### config.mk
export PLATFORM = asap7
export DESIGN_NAME = dmem_arbiter_flat
export DESIGN_NICKNAME = d
export VERILOG_FILES = /design/src/rtl/dmem_arbiter_if.sv /design/src/rtl/dmem_arbiter.sv /design/src/flat_wrapper.sv
export SDC_FILE = /design/constraint.sdc
export NUM_CORES = 1
export LEC_CHECK = 0
export ABC_AREA = 1
export BUFFER_PORTS_ARGS = -buffer_cell BUFx2_ASAP7_75t_R
export CORE_UTILIZATION = 52
export CORNER = TC
export DETAILED_ROUTE_END_ITERATION = 12
export GPL_ROUTABILITY_DRIVEN = 0
export HOLD_SLACK_MARGIN = 12.0
export PLACE_DENSITY = 0.94
export SLEW_MARGIN = 40
export SYNTH_ARGS = -nofsm -noshare
export SYNTH_HDL_FRONTEND = slang
export SYNTH_SLANG_ARGS = --single-unit
### constraint.sdc
# times in ps, capacitances in fF
create_clock -name clk -period 300 [get_ports clk]
set_clock_uncertainty 15 [all_clocks]
set_input_delay 60 -clock clk [delete_from_list [all_inputs] [get_ports clk]]
set_output_delay 60 -clock clk [all_outputs]
set_load 1 [all_outputs]
### src/rtl/dmem_arbiter_if.sv
`default_nettype none
// +--------------------------------------------------------------------------+
// | dmem_arbiter_if : one requester's request / grant / read-return bundle   |
// | Rev 1.0                                                                  |
// +--------------------------------------------------------------------------+
interface dmem_arbiter_if #(
  parameter int DATA_WIDTH      = 32,
  parameter int DATA_ADDR_WIDTH = 16
);
  logic                       req;
  logic                       wr;
  logic [DATA_ADDR_WIDTH-1:0] addr;
  logic [DATA_WIDTH-1:0]      wdata;
  logic                       gnt;
  logic                       rvalid;
  logic [DATA_WIDTH-1:0]      rdata;

  modport master (output req, wr, addr, wdata, input gnt, rvalid, rdata);
  modport slave  (input req, wr, addr, wdata, output gnt, rvalid, rdata);
endinterface
`default_nettype wire

### src/rtl/dmem_arbiter.sv
`default_nettype none
// +--------------------------------------------------------------------------+
// | dmem_arbiter : round-robin core/host arbiter for the single-port data RAM |
// | Optional host lock (LOCKED state, host_lock port) via DMEM_ARB_LOCK_EN.  |
// | Rev 1.0                                                                  |
// +--------------------------------------------------------------------------+
module dmem_arbiter #(
  parameter int DATA_WIDTH      = 32,
  parameter int DATA_ADDR_WIDTH = 16
) (
  input  wire                        clk,
  input  wire                        rst,
  dmem_arbiter_if.slave              core,
  dmem_arbiter_if.slave              host,
`ifdef DMEM_ARB_LOCK_EN
  input  wire                        host_lock,
`endif
  output logic                       mem_en,
  output logic                       mem_we,
  output logic [DATA_ADDR_WIDTH-1:0] mem_addr,
  output logic [DATA_WIDTH-1:0]      mem_wdata,
  input  wire  [DATA_WIDTH-1:0]      mem_rdata
);

  typedef enum logic [0:0] {ST_OPEN = 1'b0, ST_LOCKED = 1'b1} state_t;

  localparam logic PORT_CORE = 1'b0;
  localparam logic PORT_HOST = 1'b1;

  state_t                     state;
  logic                       rr_last;
  logic                       core_gnt;
  logic                       host_gnt;
  logic                       core_xfer;
  logic                       host_xfer;
  logic                       any_xfer;
  logic                       win;
  logic                       win_wr;
  logic [DATA_ADDR_WIDTH-1:0] win_addr;
  logic [DATA_WIDTH-1:0]      win_wdata;
  logic                       s1_valid;
  logic                       s1_port;
  logic                       s2_valid;
  logic                       s2_port;
  logic                       core_rvalid_reg;
  logic                       host_rvalid_reg;
  logic [DATA_WIDTH-1:0]      core_rdata_reg;
  logic [DATA_WIDTH-1:0]      host_rdata_reg;

`ifdef DMEM_ARB_LOCK_EN
  state_t state_nxt;

  always_ff @(posedge clk or negedge rst) begin
    if (!rst) state <= ST_OPEN;
    else      state <= state_nxt;
  end

  always_comb begin
    state_nxt = state;
    case (state)
      ST_OPEN:   if (host_xfer && host_lock) state_nxt = ST_LOCKED;
      ST_LOCKED: if (!host_lock)             state_nxt = ST_OPEN;
      default:                               state_nxt = ST_OPEN;
    endcase
  end
`else
  assign state = ST_OPEN;
`endif

  // Grants are gated by reset so nothing is granted while rst is low.
  always_comb begin
    core_gnt = 1'b0;
    host_gnt = 1'b0;
    if (rst) begin
      if (state == ST_LOCKED) begin
        host_gnt = host.req;
      end else if (core.req && host.req) begin
        core_gnt = (rr_last == PORT_HOST);
        host_gnt = (rr_last == PORT_CORE);
      end else begin
        core_gnt = core.req;
        host_gnt = host.req;
      end
    end
  end

  assign core.gnt  = core_gnt;
  assign host.gnt  = host_gnt;
  assign core_xfer = core.req & core_gnt;
  assign host_xfer = host.req & host_gnt;
  assign any_xfer  = core_xfer | host_xfer;
  assign win       = host_xfer ? PORT_HOST : PORT_CORE;
  assign win_wr    = host_xfer ? host.wr    : core.wr;
  assign win_addr  = host_xfer ? host.addr  : core.addr;
  assign win_wdata = host_xfer ? host.wdata : core.wdata;

  // Read tag travels two stages to line up with the RAM's registered output.
  always_ff @(posedge clk or negedge rst) begin
    if (!rst) begin
      rr_last   <= PORT_HOST;
      mem_en    <= 1'b0;
      mem_we    <= 1'b0;
      mem_addr  <= '0;
      mem_wdata <= '0;
      s1_valid  <= 1'b0;
      s1_port   <= PORT_CORE;
      s2_valid  <= 1'b0;
      s2_port   <= PORT_CORE;
    end else begin
      mem_en   <= any_xfer;
      mem_we   <= any_xfer & win_wr;
      if (any_xfer) begin
        rr_last   <= win;
        mem_addr  <= win_addr;
        mem_wdata <= win_wdata;
      end
      s1_valid <= any_xfer & ~win_wr;
      s1_port  <= win;
      s2_valid <= s1_valid;
      s2_port  <= s1_port;
    end
  end

  always_ff @(posedge clk or negedge rst) begin
    if (!rst) begin
      core_rvalid_reg <= 1'b0;
      host_rvalid_reg <= 1'b0;
      core_rdata_reg  <= '0;
      host_rdata_reg  <= '0;
    end else begin
      core_rvalid_reg <= s2_valid && (s2_port == PORT_CORE);
      host_rvalid_reg <= s2_valid && (s2_port == PORT_HOST);
      if (s2_valid && (s2_port == PORT_CORE)) core_rdata_reg <= mem_rdata;
      if (s2_valid && (s2_port == PORT_HOST)) host_rdata_reg <= mem_rdata;
    end
  end

  assign core.rvalid = core_rvalid_reg;
  assign host.rvalid = host_rvalid_reg;
  assign core.rdata  = core_rdata_reg;
  assign host.rdata  = host_rdata_reg;

endmodule
`default_nettype wire

### src/flat_wrapper.sv
// flat-port wrapper written by rule: the top's interface ports become plain ports
module dmem_arbiter_flat 
#(
  parameter int DATA_WIDTH      = 32,
  parameter int DATA_ADDR_WIDTH = 16
)
  (clk, rst, mem_en, mem_we, mem_addr, mem_wdata, mem_rdata, core_req, core_wr, core_addr, core_wdata, core_gnt, core_rvalid, core_rdata, host_req, host_wr, host_addr, host_wdata, host_gnt, host_rvalid, host_rdata);
  dmem_arbiter_if #(.DATA_WIDTH(DATA_WIDTH), .DATA_ADDR_WIDTH(DATA_ADDR_WIDTH)) core_i ();
  dmem_arbiter_if #(.DATA_WIDTH(DATA_WIDTH), .DATA_ADDR_WIDTH(DATA_ADDR_WIDTH)) host_i ();
  input  wire clk;
  input  wire rst;
  output logic mem_en;
  output logic mem_we;
  output logic [DATA_ADDR_WIDTH-1:0] mem_addr;
  output logic [DATA_WIDTH-1:0] mem_wdata;
  input  wire  [DATA_WIDTH-1:0] mem_rdata;
  input wire logic [$bits(core_i.req)-1:0] core_req;
  input wire logic [$bits(core_i.wr)-1:0] core_wr;
  input wire logic [$bits(core_i.addr)-1:0] core_addr;
  input wire logic [$bits(core_i.wdata)-1:0] core_wdata;
  output wire logic [$bits(core_i.gnt)-1:0] core_gnt;
  output wire logic [$bits(core_i.rvalid)-1:0] core_rvalid;
  output wire logic [$bits(core_i.rdata)-1:0] core_rdata;
  input wire logic [$bits(host_i.req)-1:0] host_req;
  input wire logic [$bits(host_i.wr)-1:0] host_wr;
  input wire logic [$bits(host_i.addr)-1:0] host_addr;
  input wire logic [$bits(host_i.wdata)-1:0] host_wdata;
  output wire logic [$bits(host_i.gnt)-1:0] host_gnt;
  output wire logic [$bits(host_i.rvalid)-1:0] host_rvalid;
  output wire logic [$bits(host_i.rdata)-1:0] host_rdata;
  assign core_i.req = core_req;
  assign core_i.wr = core_wr;
  assign core_i.addr = core_addr;
  assign core_i.wdata = core_wdata;
  assign core_gnt = core_i.gnt;
  assign core_rvalid = core_i.rvalid;
  assign core_rdata = core_i.rdata;
  assign host_i.req = host_req;
  assign host_i.wr = host_wr;
  assign host_i.addr = host_addr;
  assign host_i.wdata = host_wdata;
  assign host_gnt = host_i.gnt;
  assign host_rvalid = host_i.rvalid;
  assign host_rdata = host_i.rdata;
  dmem_arbiter #(.DATA_WIDTH(DATA_WIDTH), .DATA_ADDR_WIDTH(DATA_ADDR_WIDTH)) u_core (.clk(clk), .rst(rst), .core(core_i), .host(host_i), .mem_en(mem_en), .mem_we(mem_we), .mem_addr(mem_addr), .mem_wdata(mem_wdata), .mem_rdata(mem_rdata));
endmodule
# Word level (Yosys, flattened, before mapping)
# Index checks and enable logic that the tools add are counted.
# totals
out_inout_bits	118
inputBits	134
word_cells	32
regBits	121
# classes
n_reduce_logical	3
bitwise_logic	8
muxes	8
# ops
cell	count
2-to-1 mux 32 bit	1
2-to-1 mux 16 bit	1
2-to-1 mux 1 bit	6
bitwise AND 1 bit	4
logical AND 1 bit	3
NOT 1 bit	3
OR 1 bit	1

# Longest topological paths before layout
# Gate-level depths: netlist (run 1).
# logic_depth
word_depth	7
mapped_depth	6
ltp_nobuf	5

# Least setup slack after synthesis (run 1)
# Ideal clock, no wire load.
# synth_path
kind	input-to-reg
start	in host_req
end	reg u_core.mem_addr[0]
setup_time_ps	26.3
required_time_ps	258.7
n_path_buf	2
setup_slack_ps	73.3
arrival_ps	185.4
path_stages	6
path_cell_list	OA21x2 -> BUFx2 -> INVx1 -> BUFx3 -> NAND2x1 -> OAI21x1
# synth_via
elab_chain_len	5
# synth_lines
item	line_no	text
from (decl)	flat_wrapper.sv:24	input wire logic [$bits(host_i.req)-1:0] host_req;
logical AND 1 bit	dmem_arbiter.sv:77	end else if (core.req && host.req) begin
2-to-1 mux 1 bit	dmem_arbiter.sv:77	
2-to-1 mux 1 bit	dmem_arbiter.sv:74	if (rst) begin
bitwise AND 1 bit, on equally long branches	dmem_arbiter.sv:90, dmem_arbiter.sv:89	
2-to-1 mux 16 bit or OR 1 bit (tied branches)	dmem_arbiter.sv:94, dmem_arbiter.sv:91	
to (signal assigned)	dmem_arbiter.sv:114	mem_addr <= win_addr;
to (decl)	dmem_arbiter.sv:20	output logic [DATA_ADDR_WIDTH-1:0] mem_addr,
# Parallel ways exist; a longest one is shown, timed or not.
# A chain may end at the register's enable or synchronous reset.

# Final worst setup path (run 1)
# layout_path
start	reg u_core.rr_last
end	out core_gnt
# layout_via
elab_chain_len	2
# layout_lines
item	line_no	text
from (decl)	dmem_arbiter.sv:31	logic rr_last;
from (signal assigned)	dmem_arbiter.sv:113	rr_last <= win;
2-to-1 mux 1 bit	dmem_arbiter.sv:77	
2-to-1 mux 1 bit	dmem_arbiter.sv:74	
to (decl)	flat_wrapper.sv:21	output wire logic [$bits(core_i.gnt)-1:0] core_gnt;
# Every way passes these cells.

==> run_results.csv, run 1 <==
group,metric,value,unit
layout,antenna_cells,0,
setup_path,cp_cell_sequence,"INVx1, OA211x2, BUFx3",
power,power.total,0.00164,W
clocking,cts_tree,"done",
timing,grt_setup_unrepaired,"yes",
clocking,clkSinkCount,121,
clocking,insertion_delay,82,ps
synth,synth-seq-area-share,47.2,%
floorplanning,ios,252,
setup_path,worstPathArrival,225,ps
synth,syn-instance-count,722,
route,via_count,8631,
route,drcViolationCount,0,
timing,drv_slew,0,
timing,period_share,99.8,%
timing,worstMarginPinSlew,135,ps
setup_path,cp_max_fo,2,
clocking,clk_pin_slew,16,ps
setup_path,crit_slowest_cell,"DFFASRHQNx1",
setup_path,slowest_delay,69,ps
worst_hold_path,hp-class,"primary input to register",
route,drt-total-wl,2630,µm
setup_path,path_delay_family,"flip-flops",
clocking,htreeDepth,4,
route,m3_length,1370,µm
layout,final_area,144,µm²
synth,avgSynthCellArea,0.135,µm²
floorplanning,core_area,184,µm²
job,cap_violations,0,
setup_path,required,225,ps
clocking,numCtsBuffers,17,
grt,grt_start_max_net_pins,114,
floorplanning,dieArea,246,µm²
floorplanning,rows,50,
route,wl_m4,359,µm
route,drt_iter0_drc,168,
power,p_per_area,11400,mW/mm²
route,wl_per_cell,1.86,µm
timing,hold_viol_final,0,
power,leakagePower,97.8,nW
placement,dp_cells,1162,
timing,fin_crit,300,ps
grt,grt_util_all_layers,13.2,%
grt,grt_pass1_vias,8490,
route,viasPerCell,6.10,
floorplanning,die_h,15.7,µm
layout,areaGrowthSynthToFinish,48.0,%
setup_path,end_kind,"primary output",
floorplanning,die_w,15.7,µm
layout,post-route-util,78.3,%
status,outcome,"complete, no violations",
grt,grt_pass1_wl,4170,µm
clocking,clock_path_buffers,2,
timing,relSlewSlack,57.9,%
power,peakVddDrop,4.21,mV
placement,io_buffers,251,
grt,grt-ovfl-total,0,
clocking,cts_root_buf,"BUFx4",
synth,ys_seq_elements,121,
timing,clock.fmax,3340,MHz
layout,stdcell_count,1414,
synth,yosysWarnings,1,
placement,hpwl,1580,µm
setup_path,startpoint_type,"register",
timing,setup-violations-final,0,
route,wl_m2,777,µm
setup_path,critical_path_class,"register to primary output",
route,firstDrtPassIters,4,
synth,syn-cell-area,97.2,µm²
route,drtAntennaViolNets,0,
layout,nets,1437,
setup_path,path_buf_inv,2,
floorplanning,floorplan.initialDensity,52.9,%
placement,place_area,122,µm²
layout,drive_gt1_share,42.2,%
synth,synth_cell_types,19,
==> worst reg2reg max path, stage by stage, from the launching register on <==
cell and delay, ps:
DFFASRHQNx1 69, NOR2x2 23, BUFx3 32, BUFx6f 36, OAI21x1 40, NAND2x1 16
OAI21x1 16, BUFx2 22
==> area by class of cell <==
type	instances	area (µm²)
tie cells	121	5.29
clock inverters	7	0.685
flip-flops and latches	121	45.9
multi-input cells	382	40.0
inverters	173	7.58
clock buffers	23	4.43
repair buffers	487	37.1
fillers	730	39.8
well taps	100	2.92
==> layer usage <==
layer  up-vias  part of all wire, %  GRT usage [%]
M1        3214                    -              -
M2        4526                   30           26.7
M3         749                   52           28.5
M4         140                   14           4.96
M5           2                  4.6           4.22
M6           0                    0              0
M7           -                    0              0
==> power breakdown <==
| group | internal [W] | leakage, nW | switching (W) |
|---|---|---|---|
| combinational | 0.000284 | 69.9 | 0.000278 |
| sequential | 0.000509 | 20.5 | 0.0000451 |
| clock | 0.000315 | 7.41 | 0.000207 |
| total | 0.00111 | 97.8 | 0.000530 |
==> through the flow <==
stage / hold WS (ps) / worst slack [ps] / TNS [ps]
after global routing: 13.3 / -7.23 / -7.23
after global placement: 32.2 / 33.3 / 0
after floorplan: 18.3 / 73.3 / 0
final: 15.6 / 0.485 / 0
after CTS: 12.8 / -0.388 / -0.388
after detailed placement: 32.0 / 29.1 / 0
==> placed cells by master, fill, tap and decap left out, drive strengths merged <==
cell / count
BUF: 510
INV: 180
DFFASRHQN: 121
TIEHI: 121
NAND2: 98
OAI21: 98
AO21: 65
NOR3: 48
NOR2: 35
AND2: 32
AOI21: 2
OA211: 1
OA21: 1
OR3: 1
OR2: 1
==> flip-flops by register name, summed over array words and instances, names as in the netlist, 16 cells and up <==
name	cells
u_core.mem_wdata	32
u_core.host.rdata	32
u_core.mem_addr	16
u_core.core.rdata	32
==> cell families after synthesis <==
| logic type | after synthesis | synth area share, % |
|---|---|---|
| buffers and inverters | 218 | 11.7 |
| and+or+nand+nor | 215 | 23.0 |
| AOI/OAI and AO/OA | 167 | 18.1 |
| DFF | 121 | 47.2 |
| other | 1 | 0.0450 |
==> synth_stat cells (all sizes together) <==
cell type | n | area (µm²)
AO21 | 65 | 5.69
NOR3 | 48 | 7.70
NOR2 | 35 | 3.12
INV | 173 | 7.57
OA21 | 1 | 0.102
AOI21 | 2 | 0.233
OAI21 | 98 | 11.4
BUF | 45 | 3.76
AND2 | 32 | 2.80
OR3 | 1 | 0.0875
NAND2 | 98 | 8.57
OA211 | 1 | 0.117
OR2 | 1 | 0.0875
TIEHI | 1 | 0.0437
DFFASRHQN | 121 | 45.9
==> what timing repair did <==
item	4_1_cts	5_1_grt
pin swaps	2	2
endpoints found under the hold margin	123	0
setup buffers	1	2
gates resized for setup	2	0
hold buffers	217	0
endpoints found under the setup margin	1	2
==> worst paths after layout <==
path / end / cells past startpoint / slack (ps) / startpoint
worst max-delay path: core_gnt / 3 / 0.5 / u_core.rr_last
min in group asynchronous: u_core.host.rdata[22] / 5 / 32 / rst
worst min-delay path: u_core.mem_wdata[24] / 6 / 16 / core_wdata[24]
worst min register to register: u_core.s2_port / 1 / 29 / u_core.s1_port
worst max register to register: u_core.mem_wdata[10] / 7 / 10 / u_core.rr_last
max in group asynchronous: u_core.rr_last / 6 / 138 / rst
Power figures use the tool's default switching activity.
==> run 2: changes to the inputs <==
--- a/config.mk
+++ b/config.mk
@@ -13,6 +13,8 @@
 export GPL_ROUTABILITY_DRIVEN = 0
 export HOLD_SLACK_MARGIN = 12.0
 export PLACE_DENSITY = 0.94
+export RECOVER_POWER = 100
+export REMOVE_ABC_BUFFERS = 1
 export SLEW_MARGIN = 40
 export SYNTH_ARGS = -nofsm -noshare
 export SYNTH_HDL_FRONTEND = slang
==> run_results.csv, run 2 (synthesis gave the netlist of run 1 again) <==
group,metric,value,unit
route,drt-total-wl,2800,µm
timing,period_share,99.0,%
timing,hold_ws,14.8,ps
layout,nets,1443,
floorplanning,rows,50,
setup_path,worstPathArrival,345,ps
clocking,numCtsBuffers,17,
setup_path,critical_path_class,"register to register",
floorplanning,die_w,15.7,µm
route,firstDrtPassIters,4,
power,peakVddDrop,4.16,mV
floorplanning,die_h,15.7,µm
grt,grt_start_max_net_pins,66,
floorplanning,dieArea,246,µm²
power,p_per_area,11400,mW/mm²
layout,drive_gt1_share,42.5,%
layout,areaGrowthSynthToFinish,48.1,%
route,drtAntennaViolNets,0,
setup_path,path_buf_inv,3,
grt,grt_pass1_vias,8681,
timing,worstMarginPinSlew,202,ps
power,p_int,0.00108,W
setup_path,path_delay_family,"buffers and inverters",
clocking,clock_path_buffers,2,
setup_path,startpoint_type,"register",
status,outcome,"complete, no violations",
placement,hpwl,1690,µm
timing,clock.fmax,3370,MHz
setup_path,end_kind,"register",
timing,grt_setup_unrepaired,"yes",
clocking,cts_tree,"done",
layout,fillers,712,
setup_path,required,348,ps
layout,antenna_cells,0,
route,via_count,8741,
setup_path,cp_cell_sequence,"NOR2x2, BUFx2, BUFx6f, OAI21x1, NAND2x1, OAI21x1, BUFx2",
timing,hold_viol_final,0,
route,m3_length,1440,µm
route,viasPerCell,6.15,
route,drcViolationCount,0,
placement,dp_cells,1168,
placement,io_buffers,251,
floorplanning,ios,252,
clocking,clk_pin_slew,17,ps
layout,mostFrequentLayoutCell,"BUFx2",
power,p_sw,0.000549,W
floorplanning,floorplan.initialDensity,52.9,%
setup_path,slowest_delay,67,ps
power,power_frac_clock,31.5,%
power,netSwitchingFraction,33.6,%
clocking,clkSinkCount,121,
clocking,insertion_delay,81,ps
floorplanning,core_area,184,µm²
grt,grt_util_all_layers,14.1,%
route,wl_m4,430,µm
worst_hold_path,hp-class,"primary input to register",
layout,multiInputGateArea,40.0,µm²
clocking,htreeDepth,4,
power,pwr-share-comb,34.6,%
power,leakagePower,96.5,nW
layout,stdcell_count,1422,
timing,drv_slew,0,
timing,relSlewSlack,37.0,%
route,wl_m2,795,µm
grt,grt_pass1_wl,4410,µm
setup_path,crit_slowest_cell,"DFFASRHQNx1",
setup_path,cp_max_fo,37,
job,cap_violations,0,
power,seqPwrFrac,33.9,%
route,drt_iter0_drc,195,
layout,register_area,45.9,µm²
route,wl_per_cell,1.97,µm
timing,fin_crit,297,ps
timing,setup-violations-final,0,
clocking,cts_root_buf,"BUFx4",
layout,layout_common_cells,"477 x BUFx2, 173 x INVx1, 121 x DFFASRHQNx1, 121 x TIEHIx1",
grt,grt-ovfl-total,0,
==> run 2: cell types whose count changed in the layout (fill, tap and decap cells not counted), moves of 2 or more <==
cell / previous run / this run
BUFx2: 467 / 477
BUFx10: 22 / 19
BUFx3: 11 / 8
INVx3: 0 / 3
BUFx24: 2 / 0
BUFx6f: 6 / 8
CKINVDCx5p33: 0 / 2
==> run 2: final cells by class <==
cell class	instances	share of cell area (%)
Tap cell	100	2.03
Timing Repair Buffer	493	25.6
Multi-Input combinational cell	382	27.8
Inverter	173	5.26
Clock buffer	21	2.80
Sequential cell	121	31.9
Clock inverter	11	1.00
Tie cell	121	3.68
==> run 2: worst paths after layout <==
kind,cells past startpoint,startpoint,slack (ps),endpoint
max in group asynchronous,7,rst,77,u_core.host.rdata[8]
min in group asynchronous,5,rst,25,u_core.mem_wdata[26]
setup / recovery,7,u_core.rr_last,3,u_core.mem_addr[10]
hold reg to reg,1,u_core.s1_valid,27,u_core.s2_valid
hold / removal,6,core_addr[0],15,u_core.mem_addr[0]
setup reg to reg,7,u_core.rr_last,3,u_core.mem_addr[10]
==> run 2: worst reg2reg max path: stages, from the launching register on <==
cell         delay, ps
DFFASRHQNx1         67
NOR2x2              21
BUFx2               35
BUFx6f              43
OAI21x1             47
NAND2x1             15
OAI21x1             15
BUFx2               21
==> run 2: routing by layer <==
| layer | GRT usage (%) | share of wire (%) | vias to the layer above |
|---|---|---|---|
| M7 | 0 | 0 | - |
| M6 | 0 | 0 | 0 |
| M5 | 4.49 | 4.5 | 2 |
| M4 | 6.46 | 15 | 131 |
| M3 | 30.3 | 52 | 815 |
| M2 | 27.5 | 28 | 4565 |
| M1 | - | - | 3228 |
==> run 2: power groups by stage <==
stage / logic, W / clock network (W) / registers [W]
after floorplan: 0.000308 / 0 / 0.000554
after global placement: 0.000475 / 0 / 0.000557
after detailed placement: 0.000485 / 0 / 0.000559
after CTS: 0.000552 / 0.000517 / 0.000551
after global routing: 0.000590 / 0.000534 / 0.000557
final: 0.000565 / 0.000515 / 0.000553
==> run 2: timing repair <==
action                                  4_1_cts  5_1_grt
hold buffers                                216        2
hold endpoints to repair                    128        3
setup buffers                                 1        1
endpoints found under the setup margin        1        2
resized for setup                             1        2
pin swaps                                     1        2
==> run 2: through the flow <==
step / total power (W) / cell area [µm²] / setup TNS, ps / setup WS, ps / util (%)
detailed placement: 0.00104 / 123 / 0 / 27.8 / 66.8
CTS: 0.00162 / 144 / -0.774 / -0.774 / 78.5
finish: 0.00163 / 144 / 0 / 2.95 / 78.3
global placement: 0.00103 / 122 / 0 / 31.6 / 66.4
global route: 0.00168 / 144 / -2.64 / -2.64 / 78.3
floorplan: 0.000862 / 98.7 / -24659 / -453 / -
==> run 3: changes to the inputs <==
--- a/config.mk
+++ b/config.mk
@@ -7,12 +7,12 @@
 export LEC_CHECK = 0
 export ABC_AREA = 1
 export BUFFER_PORTS_ARGS = -buffer_cell BUFx2_ASAP7_75t_R
-export CORE_UTILIZATION = 52
+export CORE_UTILIZATION = 50
 export CORNER = TC
 export DETAILED_ROUTE_END_ITERATION = 12
 export GPL_ROUTABILITY_DRIVEN = 0
 export HOLD_SLACK_MARGIN = 12.0
-export PLACE_DENSITY = 0.94
+export PLACE_DENSITY = 0.91
 export RECOVER_POWER = 100
 export REMOVE_ABC_BUFFERS = 1
 export SLEW_MARGIN = 40
==> run_results.csv, run 3 (synthesis gave the netlist of run 1 again) <==
group,metric,value,unit
timing,hold_viol_final,0,
timing,clock.fmax,3320,MHz
floorplanning,ios,252,
clocking,clk_pin_slew,16,ps
setup_path,path_delay_family,"flip-flops",
floorplanning,floorplan.initialDensity,50.9,%
power,power_frac_clock,31.0,%
layout,drive_gt1_share,42.7,%
timing,worstMarginPinSlew,236,ps
layout,nets,1446,
timing,drv_slew,0,
floorplanning,dieArea,254,µm²
grt,grt_pass1_vias,8463,
grt,grt-ovfl-total,0,
clocking,insertion_delay,82,ps
floorplanning,core_area,191,µm²
power,p_sw,0.000548,W
power,peakVddDrop,5.12,mV
layout,fillers,779,
timing,setup-violations-final,1,
floorplanning,die_w,15.9,µm
setup_path,critical_path_class,"register to primary output",
setup_path,slowest_delay,72,ps
layout,antenna_cells,0,
setup_path,required,225,ps
layout,areaGrowthSynthToFinish,48.1,%
clocking,htreeDepth,4,
timing,relSlewSlack,26.2,%
route,drcViolationCount,0,
timing,finalWorstSetupSlack,-1.16,ps
route,wl_per_cell,1.91,µm
clocking,cts_root_buf,"BUFx4",
setup_path,end_kind,"primary output",
power,power.total,0.00162,W
route,drtAntennaViolNets,0,
grt,grt_start_max_net_pins,119,
power,seqPwrFrac,34.2,%
setup_path,crit_slowest_cell,"DFFASRHQNx1",
timing,period_share,100,%
route,drt-total-wl,2730,µm
layout,mostFrequentLayoutCell,"BUFx2",
power,pwr-share-comb,34.8,%
setup_path,worstPathArrival,226,ps
status,violations,"negative setup slack",
setup_path,startpoint_type,"register",
setup_path,cp_max_fo,2,
clocking,cts_tree,"done",
route,drt_iter0_drc,178,
placement,io_buffers,251,
power,netSwitchingFraction,33.9,%
floorplanning,die_h,15.9,µm
clocking,numCtsBuffers,17,
layout,layout_common_cells,"472 x BUFx2, 172 x INVx1, 121 x DFFASRHQNx1, 121 x TIEHIx1",
power,p_int,0.00107,W
grt,grt_pass1_wl,4280,µm
route,viasPerCell,6.07,
worst_hold_path,hp-class,"primary input to register",
setup_path,cp_cell_sequence,"INVx1, OA211x2, BUFx3",
layout,post-route-util,75.3,%
setup_path,path_buf_inv,2,
power,leakagePower,97.1,nW
timing,grt_setup_unrepaired,"yes",
placement,place_area,122,µm²
placement,hpwl,1670,µm
floorplanning,rows,51,
timing,hold_ws,15.2,ps
clocking,clock_path_buffers,2,
status,outcome,"finished, violations left",
layout,final_area,144,µm²
power,p_per_area,11300,mW/mm²
route,firstDrtPassIters,4,
worst_hold_path,hold_depth,6,
setup_path,path_depth,3,
job,cap_violations,0,
setup_path,r2r_cells,7,
clocking,clkSinkCount,121,
route,via_count,8655,
timing,fin_crit,301,ps
grt,grt_util_all_layers,13.3,%
## run 3: changes by cell type in the layout (fill, tap and decap cells not counted), moves of 2 or more
cell and change:
BUFx10 -3, BUFx2 -5, BUFx3 +9, INVx3 +2, INVx5 -2, INVx6 +3
## run 3: worst min-delay path, delay by kind of cell
family | cells | cell delay, ps
compound gates | 2 | 16
buf+inv | 3 | 40
simple gates | 1 | 10
## run 3: cell type report
cell class / count / area (µm²) / share of cell area, %
sequential: 121 / 45.9 / 31.9
multi-input combinational: 382 / 40.0 / 27.8
timing repair buffer: 496 / 37.1 / 25.8
inverter: 173 / 7.58 / 5.27
tie: 121 / 5.29 / 3.68
clock buffer: 20 / 3.79 / 2.63
tap: 102 / 2.97 / 2.07
clock inverter: 12 / 1.33 / 0.922
## run 3: per-layer routing
metal  GRT usage (%)  vias up  wire length [µm]
M1                 -     3234                 -
M2              27.9     4526               835
M3              27.6      792              1360
M4              5.82      103               433
M5              3.51        0               103
M6                 0        0                 0
M7                 0        -                 0
## run 3: power groups by stage
stage	Combinational (W)	Sequential [W]	Clock [W]
6_report	0.000564	0.000554	0.000502
5_1_grt	0.000591	0.000557	0.000521
4_1_cts	0.000551	0.000551	0.000503
3_5_place_dp	0.000484	0.000559	0
3_3_place_gp	0.000478	0.000557	0
2_1_floorplan	0.000308	0.000554	0
## run 3: stage by stage
step / cells / TNS (ps) / worst slack [ps]
6_report: 1427 / -1.16 / -1.16
5_1_grt: 1427 / -30.9 / -10.2
4_1_cts: 1422 / 0 / 1.27
3_5_place_dp: 1171 / 0 / 18.4
3_3_place_gp: 1171 / 0 / 21.0
2_1_floorplan: 797 / -24659 / -453
## run 3: what timing repair did
| action | CTS | global route |
|---|---|---|
| pin swaps | 1 | 1 |
| endpoints found under the setup margin | 1 | 16 |
| endpoints found under the hold margin | 118 | 21 |
| hold buffers | 218 | 2 |
| setup buffers | 1 | 1 |
| gates resized for setup | 2 | 2 |
## run 3: path summary, 6_finish.rpt
path / start / slack, ps / end
hold / removal: core_wdata[10] / 15 / u_core.mem_wdata[10]
max in group asynchronous: rst / 44 / u_core.rr_last
hold reg to reg: u_core.s1_port / 28 / u_core.s2_port
min in group asynchronous: rst / 23 / u_core.mem_we
setup reg to reg: u_core.rr_last / 3 / u_core.mem_wdata[2]
setup / recovery: u_core.rr_last / -1 / core_gnt
